$ cat src/rtl/spi_flash_prog_seq.sv
// rtl/spi_flash_prog_seq.sv - WREN / PROGRAM|ERASE / RDSR-poll sequencer driving spi_master_fl
module spi_flash_prog_seq #(
    parameter int         POLL_GAP   = 16,
    parameter int         POLL_MAX   = 65535,
    parameter logic [2:0] CT_CMD     = 3'd0,
    parameter logic [2:0] CT_CMD_RX  = 3'd1,
    parameter logic [2:0] CT_ADDR_TX = 3'd2,
    parameter logic [2:0] CT_ADDR    = 3'd3
) (
    input  logic        clk,
    input  logic        rst,
    input  logic        req_valid,
    output logic        req_ready,
    input  logic        req_op,
    input  logic [31:0] req_addr,
    input  logic [31:0] req_data,
    input  logic [6:0]  req_nbits,
    input  logic        req_4byte,
    output logic        done,
    output logic        err_timeout,
    output logic        m_valid,
    input  logic        m_tready,
    output logic [7:0]  m_command,
    output logic [2:0]  m_commtype,
    output logic [31:0] m_address,
    output logic [31:0] m_data_in,
    output logic [6:0]  m_ndata_bits,
    output logic        m_4byte,
    input  logic [31:0] m_data_out
);

    localparam logic [15:0] GAP_LAST   = 16'(POLL_GAP - 1);
    localparam logic [15:0] POLL_LIMIT = 16'(POLL_MAX);

    typedef enum logic [2:0] {S_IDLE, S_ISSUE, S_START, S_WAIT, S_GAP, S_DONE} state_t;
    typedef enum logic [1:0] {PH_WREN, PH_OP, PH_POLL} phase_t;

    state_t      state_q, state_d;
    phase_t      phase_q, phase_d;
    logic        op_q, op_d;
    logic [31:0] data_q, data_d;
    logic [6:0]  nbits_q, nbits_d;
    logic [15:0] poll_cnt_q, poll_cnt_d;
    logic [15:0] gap_cnt_q, gap_cnt_d;
    logic        req_ready_q, req_ready_d;
    logic        done_q, done_d;
    logic        err_q, err_d;
    logic        m_valid_q, m_valid_d;
    logic [7:0]  m_command_q, m_command_d;
    logic [2:0]  m_commtype_q, m_commtype_d;
    logic [31:0] m_address_q, m_address_d;
    logic [31:0] m_data_in_q, m_data_in_d;
    logic [6:0]  m_ndata_bits_q, m_ndata_bits_d;
    logic        m_4byte_q, m_4byte_d;
    logic [6:0]  nbits_in;
    logic [15:0] poll_inc;
    logic        unused_sr_bits;

    assign unused_sr_bits = ^m_data_out[31:1];

    always_comb begin
        state_d        = state_q;
        phase_d        = phase_q;
        op_d           = op_q;
        data_d         = data_q;
        nbits_d        = nbits_q;
        poll_cnt_d     = poll_cnt_q;
        gap_cnt_d      = gap_cnt_q;
        req_ready_d    = req_ready_q;
        done_d         = 1'b0;
        err_d          = err_q;
        m_valid_d      = m_valid_q;
        m_command_d    = m_command_q;
        m_commtype_d   = m_commtype_q;
        m_address_d    = m_address_q;
        m_data_in_d    = m_data_in_q;
        m_ndata_bits_d = m_ndata_bits_q;
        m_4byte_d      = m_4byte_q;
        poll_inc       = (poll_cnt_q == 16'hFFFF) ? poll_cnt_q : poll_cnt_q + 16'd1;

        case (req_nbits)
            7'd8, 7'd16, 7'd24, 7'd32: nbits_in = req_nbits;
            default:                   nbits_in = 7'd32;
        endcase

        case (state_q)
            S_IDLE: begin
                req_ready_d = 1'b1;
                if (req_valid) begin
                    op_d           = req_op;
                    data_d         = req_data;
                    nbits_d        = nbits_in;
                    m_address_d    = req_addr;
                    m_4byte_d      = req_4byte;
                    poll_cnt_d     = 16'd0;
                    err_d          = 1'b0;
                    req_ready_d    = 1'b0;
                    phase_d        = PH_WREN;
                    m_command_d    = 8'h06;
                    m_commtype_d   = CT_CMD;
                    m_ndata_bits_d = 7'd8;
                    m_valid_d      = 1'b1;
                    state_d        = S_ISSUE;
                end
            end
            S_ISSUE: begin
                if (m_tready) begin
                    m_valid_d = 1'b0;
                    state_d   = S_START;
                end
            end
            S_START: begin
                if (!m_tready) state_d = S_WAIT;
            end
            S_WAIT: begin
                if (m_tready) begin
                    case (phase_q)
                        PH_WREN: begin
                            phase_d        = PH_OP;
                            m_command_d    = op_q ? 8'h20 : 8'h02;
                            m_commtype_d   = op_q ? CT_ADDR : CT_ADDR_TX;
                            m_data_in_d    = op_q ? m_data_in_q : data_q;
                            m_ndata_bits_d = op_q ? 7'd8 : nbits_q;
                            m_valid_d      = 1'b1;
                            state_d        = S_ISSUE;
                        end
                        PH_OP: begin
                            phase_d        = PH_POLL;
                            m_command_d    = 8'h05;
                            m_commtype_d   = CT_CMD_RX;
                            m_ndata_bits_d = 7'd8;
                            m_valid_d      = 1'b1;
                            state_d        = S_ISSUE;
                        end
                        default: begin
                            // Status byte is only valid in the cycle tready returns high
                            poll_cnt_d = poll_inc;
                            if (!m_data_out[0]) begin
                                done_d  = 1'b1;
                                state_d = S_DONE;
                            end else if (poll_inc == POLL_LIMIT) begin
                                done_d  = 1'b1;
                                err_d   = 1'b1;
                                state_d = S_DONE;
                            end else begin
                                gap_cnt_d = 16'd0;
                                state_d   = S_GAP;
                            end
                        end
                    endcase
                end
            end
            S_GAP: begin
                if (gap_cnt_q == GAP_LAST) begin
                    m_valid_d = 1'b1;
                    state_d   = S_ISSUE;
                end else begin
                    gap_cnt_d = gap_cnt_q + 16'd1;
                end
            end
            S_DONE: begin
                req_ready_d = 1'b1;
                state_d     = S_IDLE;
            end
            default: state_d = S_IDLE;
        endcase
    end

    always_ff @(posedge clk) begin
        if (!rst) begin
            state_q        <= S_IDLE;
            phase_q        <= PH_WREN;
            op_q           <= 1'b0;
            data_q         <= 32'd0;
            nbits_q        <= 7'd8;
            poll_cnt_q     <= 16'd0;
            gap_cnt_q      <= 16'd0;
            req_ready_q    <= 1'b1;
            done_q         <= 1'b0;
            err_q          <= 1'b0;
            m_valid_q      <= 1'b0;
            m_command_q    <= 8'h00;
            m_commtype_q   <= CT_CMD;
            m_address_q    <= 32'd0;
            m_data_in_q    <= 32'd0;
            m_ndata_bits_q <= 7'd8;
            m_4byte_q      <= 1'b0;
        end else begin
            state_q        <= state_d;
            phase_q        <= phase_d;
            op_q           <= op_d;
            data_q         <= data_d;
            nbits_q        <= nbits_d;
            poll_cnt_q     <= poll_cnt_d;
            gap_cnt_q      <= gap_cnt_d;
            req_ready_q    <= req_ready_d;
            done_q         <= done_d;
            err_q          <= err_d;
            m_valid_q      <= m_valid_d;
            m_command_q    <= m_command_d;
            m_commtype_q   <= m_commtype_d;
            m_address_q    <= m_address_d;
            m_data_in_q    <= m_data_in_d;
            m_ndata_bits_q <= m_ndata_bits_d;
            m_4byte_q      <= m_4byte_d;
        end
    end

    assign req_ready    = req_ready_q;
    assign done         = done_q;
    assign err_timeout  = err_q;
    assign m_valid      = m_valid_q;
    assign m_command    = m_command_q;
    assign m_commtype   = m_commtype_q;
    assign m_address    = m_address_q;
    assign m_data_in    = m_data_in_q;
    assign m_ndata_bits = m_ndata_bits_q;
    assign m_4byte      = m_4byte_q;

endmodule

$ cat config.mk
export PLATFORM = asap7
export DESIGN_NAME = spi_flash_prog_seq
export DESIGN_NICKNAME = d
export VERILOG_FILES = /design/src/rtl/spi_flash_prog_seq.sv
export SDC_FILE = /design/constraint.sdc
export NUM_CORES = 1
export LEC_CHECK = 0
export BUFFER_PORTS_ARGS = -buffer_cell BUFx2_ASAP7_75t_R
export CAP_MARGIN = 0
export CORE_MARGIN = 1
export CORE_UTILIZATION = 49
export CORNER = BC
export DETAILED_ROUTE_END_ITERATION = 12
export GPL_TIMING_DRIVEN = 0
export PLACE_DENSITY = 0.83
export SETUP_SLACK_MARGIN = 5.0
export SLEW_MARGIN = 20
export SYNTH_ARGS = -nofsm -noshare
export SYNTH_HDL_FRONTEND = slang
export SYNTH_SLANG_ARGS = --single-unit
$ cat constraint.sdc
# times in ps, capacitances in fF
create_clock -name clk -period 270 [get_ports clk]
set_clock_uncertainty 5 [all_clocks]
set_input_delay 13.5 -clock clk [delete_from_list [all_inputs] [get_ports clk]]
set_output_delay 13.5 -clock clk [all_outputs]
set_load 1 [all_outputs]
==> reports/qor.txt <==
=================================================================================================
Maximum capacitance violations                                                                  0
Root buf cell                                                                               BUFx4
Insertion delay of the later-clocked pin in the worst-skew pair                             65 ps
CTS tree                                                                                     done
Worst setup path endpoint                                                            gap_cnt_q[12]$_SDFFE_PN0P_
Count of nets after finishing                                                                1271
Wl on M2                                                                                   846 µm
Overall die width                                                                         16.2 µm
Clock buffer count from CTS                                                                    17
Worst voltage drop across the vdd grid                                                  0.00812 V
Number of distinct library cell variants in the gate-level netlist after synthesis             35
Most used flip-flop cell after synthesis                                                 DFFHQNx1
Number of clock sinks                                                                         149
Number of cells traversed by the worst register-to-register path                                9
Worst reg2reg path startpoint                                                        poll_cnt_q[2]$_SDFFE_PN0P_
Most instantiated library cell after synthesis                                           DFFHQNx1
Global route total overflow                                                                     0
Crit Reg-Reg Endpoint                                                                gap_cnt_q[12]$_SDFFE_PN0P_
Number of cells produced by synthesis                                                         767
Critical path capture point type                                                        flip-flop
Top-level port count                                                                          196
M4 WL                                                                                      335 µm
Ratio of final minimum period to clock period                                               99.7%
Total wire length                                                                         2680 µm
Largest net degree at the start of global routing                                              17
Number of global-route vias before repair                                                    8446
Total power consumption of the routed design                                              3.14 mW
Initial DRT Pass Iterations                                                                     4
Layout-stage area growth over the synthesis result                                          38.0%
WP data arrival                                                                            319 ps
Core box area                                                                             199 µm²
CTS HTree Levels                                                                                4
Worst R2R Setup Slack                                                                      0.9 ps
Cell types with the largest area share after synthesis                               DFFHQNx1, OA211x2, NAND2x1
Detailed Place HPWL                                                                       1630 µm
First-pass GRT wire length                                                                4100 µm
Count of buffers from port buffering                                                          155
Worst setup SP type                                                                     flip-flop
FMAX                                                                                     3720 MHz
Initial core utilization                                                                    49.8%
Leading area contributor after synthesis                                                 DFFHQNx1
Antenna cell count                                                                              0
Number of max-slew violations in the final report                                               0
Clock-pin slew on the worst setup and hold paths                                            15 ps
Number of synthesized register bits                                                           149
Async set-or-reset flop fraction in the synthesized netlist                                    0%
Via count                                                                                    8956
Startpoint of the most critical setup path                                           poll_cnt_q[2]$_SDFFE_PN0P_
Data required time of the critical path                                                    320 ps
End-of-flow core utilization                                                                68.7%
Maximum buffer depth of the clock tree                                                          2
Highest routed layer                                                                           M5
Die Footprint                                                                             263 µm²
Area share of the largest cell type after synthesis                                         43.9%
Setup repair after global routing missed its margin                                           yes
Outcome                                                                              finished clean
Final period demand of the worst path                                                      269 ps
Power density normalized to cell area                                                23000 mW/mm²
Class of the most critical hold timing path                                                in2reg
Post-detailed-route count of antenna-violating nets                                             0
Total routing resource utilization after global routing                                     12.0%
M3 layer wire length in the routed design                                                 1360 µm
Final cell area excluding filler cells                                                    137 µm²
Min Hold Slack                                                                           0.395 ps
Final number of hold-violating endpoints                                                        0
Layout cell share with drive strength beyond 1                                              57.1%
DRC violations left                                                                             0
Floorplan row count                                                                            52
Highest net fanout along the worst path                                                         7
Headroom to the max-slew limit                                                              82.5%
Class of the most critical setup path                                                     reg2reg
Mean instance size in the synthesized netlist                                           0.129 µm²
Per-cell via count in the routed design                                                      7.00
Total standard cell area after synthesis                                                 98.9 µm²
YS warnings                                                                                     1
Cell leakage power                                                                        89.7 nW
Top cells by count, synth                                                            DFFHQNx1, INVx1, OA211x2
Post-detailed-route wirelength per cell                                                   2.09 µm
Last weighted congestion value of the routability-driven placer                             0.566
Transition time at the pin with the least slew margin                                     55.8 ps
Die Ht                                                                                    16.2 µm
Dpl cell area                                                                             114 µm²
Iteration-0 DRC Markers                                                                       182
Share of the yosys chip area belonging to registers                                         43.9%
Final setup violating endpoints                                                                 0
=================================================================================================
-- worst max-delay path, cell delays in order (launching register included) --
cell and delay (ps):
DFFHQNx2 43, OR5x1 35, BUFx6f 16, OR3x2 32
OR4x1 31, AOI22x1 15, AO31x2 23, BUFx6f 16
AO221x1 23, OA211x2 20
-- registers in the layout, summed over array words and instances, names as in the netlist --
signal	count
m_address	32
m_4byte	1
m_command	4
nbits_q	3
m_data_in	32
poll_cnt_q	16
state_q	3
err_timeout	1
m_valid	1
m_ndata_bits	3
done	1
m_commtype	1
op_q	1
req_ready	1
data_q	32
gap_cnt_q	16
phase_q	1
-- stage by stage --
step                      std cells  setup TNS (ps)  setup slack [ps]
after global routing           1279           -30.1             -4.22
after global placement         1034            -243             -24.7
after CTS                      1269               0              3.09
final                          1279               0             0.894
after floorplan                 775           -58.8             -9.99
after detailed placement       1034            -255             -25.4
-- cell usage in the layout (no fill, tap or decap), types with 4 or more instances in the layout --
master	count
AND2x2	15
INVx5	5
AO32x1	13
OAI21x1	7
BUFx10	16
OR3x1	16
AND3x1	21
TIELOx1	9
DFFHQNx1	144
DFFHQNx2	5
AO221x1	15
BUFx3	15
NOR2x1	16
AND4x1	16
INVx1	116
AO32x2	4
OR4x1	14
NAND2x1	79
OA21x2	16
OA211x2	113
OR5x1	4
OR2x2	43
AO21x1	19
BUFx2	417
-- per-layer routing --
metal  vias up  GRT usage [%]
M1        3417              -
M2        4573           24.8
M3         807           25.8
M4         159           3.57
M5           0           4.20
M6           0              0
M7           -              0
-- cells by family (layout without fill, tap and decap cells) --
| kind of cell | Yosys count | count (layout) | share of synthesized area [%] |
|---|---|---|---|
| and+or+nand+nor | 229 | 229 | 21.1 |
| buffers and inverters | 183 | 583 | 10.2 |
| xor gates and xnor gates | 3 | 3 | 0.486 |
| AOI/OAI and AO/OA | 202 | 202 | 24.3 |
| DFF | 149 | 149 | 43.9 |
| other | 1 | 9 | 0.0442 |
-- worst min path at each step --
| stage | startpoint | endpoint | slack, ps | cells after the start |
|---|---|---|---|---|
| 2_1_floorplan | req_nbits[3] | nbits_q[3]$_SDFFE_PN1P_ | 14 | 1 |
| 4_1_cts | req_data[20] | data_q[20]$_SDFFE_PN0P_ | 0.07 | 5 |
| 3_3_place_gp | req_nbits[3] | nbits_q[3]$_SDFFE_PN1P_ | 28 | 2 |
| 5_1_grt | req_data[25] | data_q[25]$_SDFFE_PN0P_ | 0.3 | 5 |
| 6_report | req_data[11] | data_q[11]$_SDFFE_PN0P_ | 0.4 | 5 |
| 3_5_place_dp | req_nbits[3] | nbits_q[3]$_SDFFE_PN1P_ | 29 | 2 |
-- cell type report --
type,count,area (µm²)
inverters,116,5.07
multi-input cells,434,45.3
repair buffers,368,27.1
well taps,104,3.03
clock buffers,20,4.36
tie cells,9,0.394
flip-flops and latches,149,43.5
plain buffers,67,5.03
clock inverters,12,2.70
fillers,788,62.1
-- repair_timing --
action | 4_1_cts | 5_1_grt
pin swaps | 7 | 7
hold buffers | 190 | 7
cloned | 0 | 1
setup buffers | 13 | 2
endpoints found under the setup margin | 18 | 15
gates resized for setup | 2 | 1
endpoints found under the hold margin | 79 | 7
-- power by group --
| group | switching [mW] | internal [mW] | leakage (nW) | total, mW |
|---|---|---|---|---|
| Clock | 0.410 | 0.501 | 5.45 | 0.912 |
| Sequential | 0.0914 | 1.10 | 24.4 | 1.19 |
| Combinational | 0.511 | 0.528 | 59.8 | 1.04 |
Note: power is estimated with default switching activity, not from simulation.
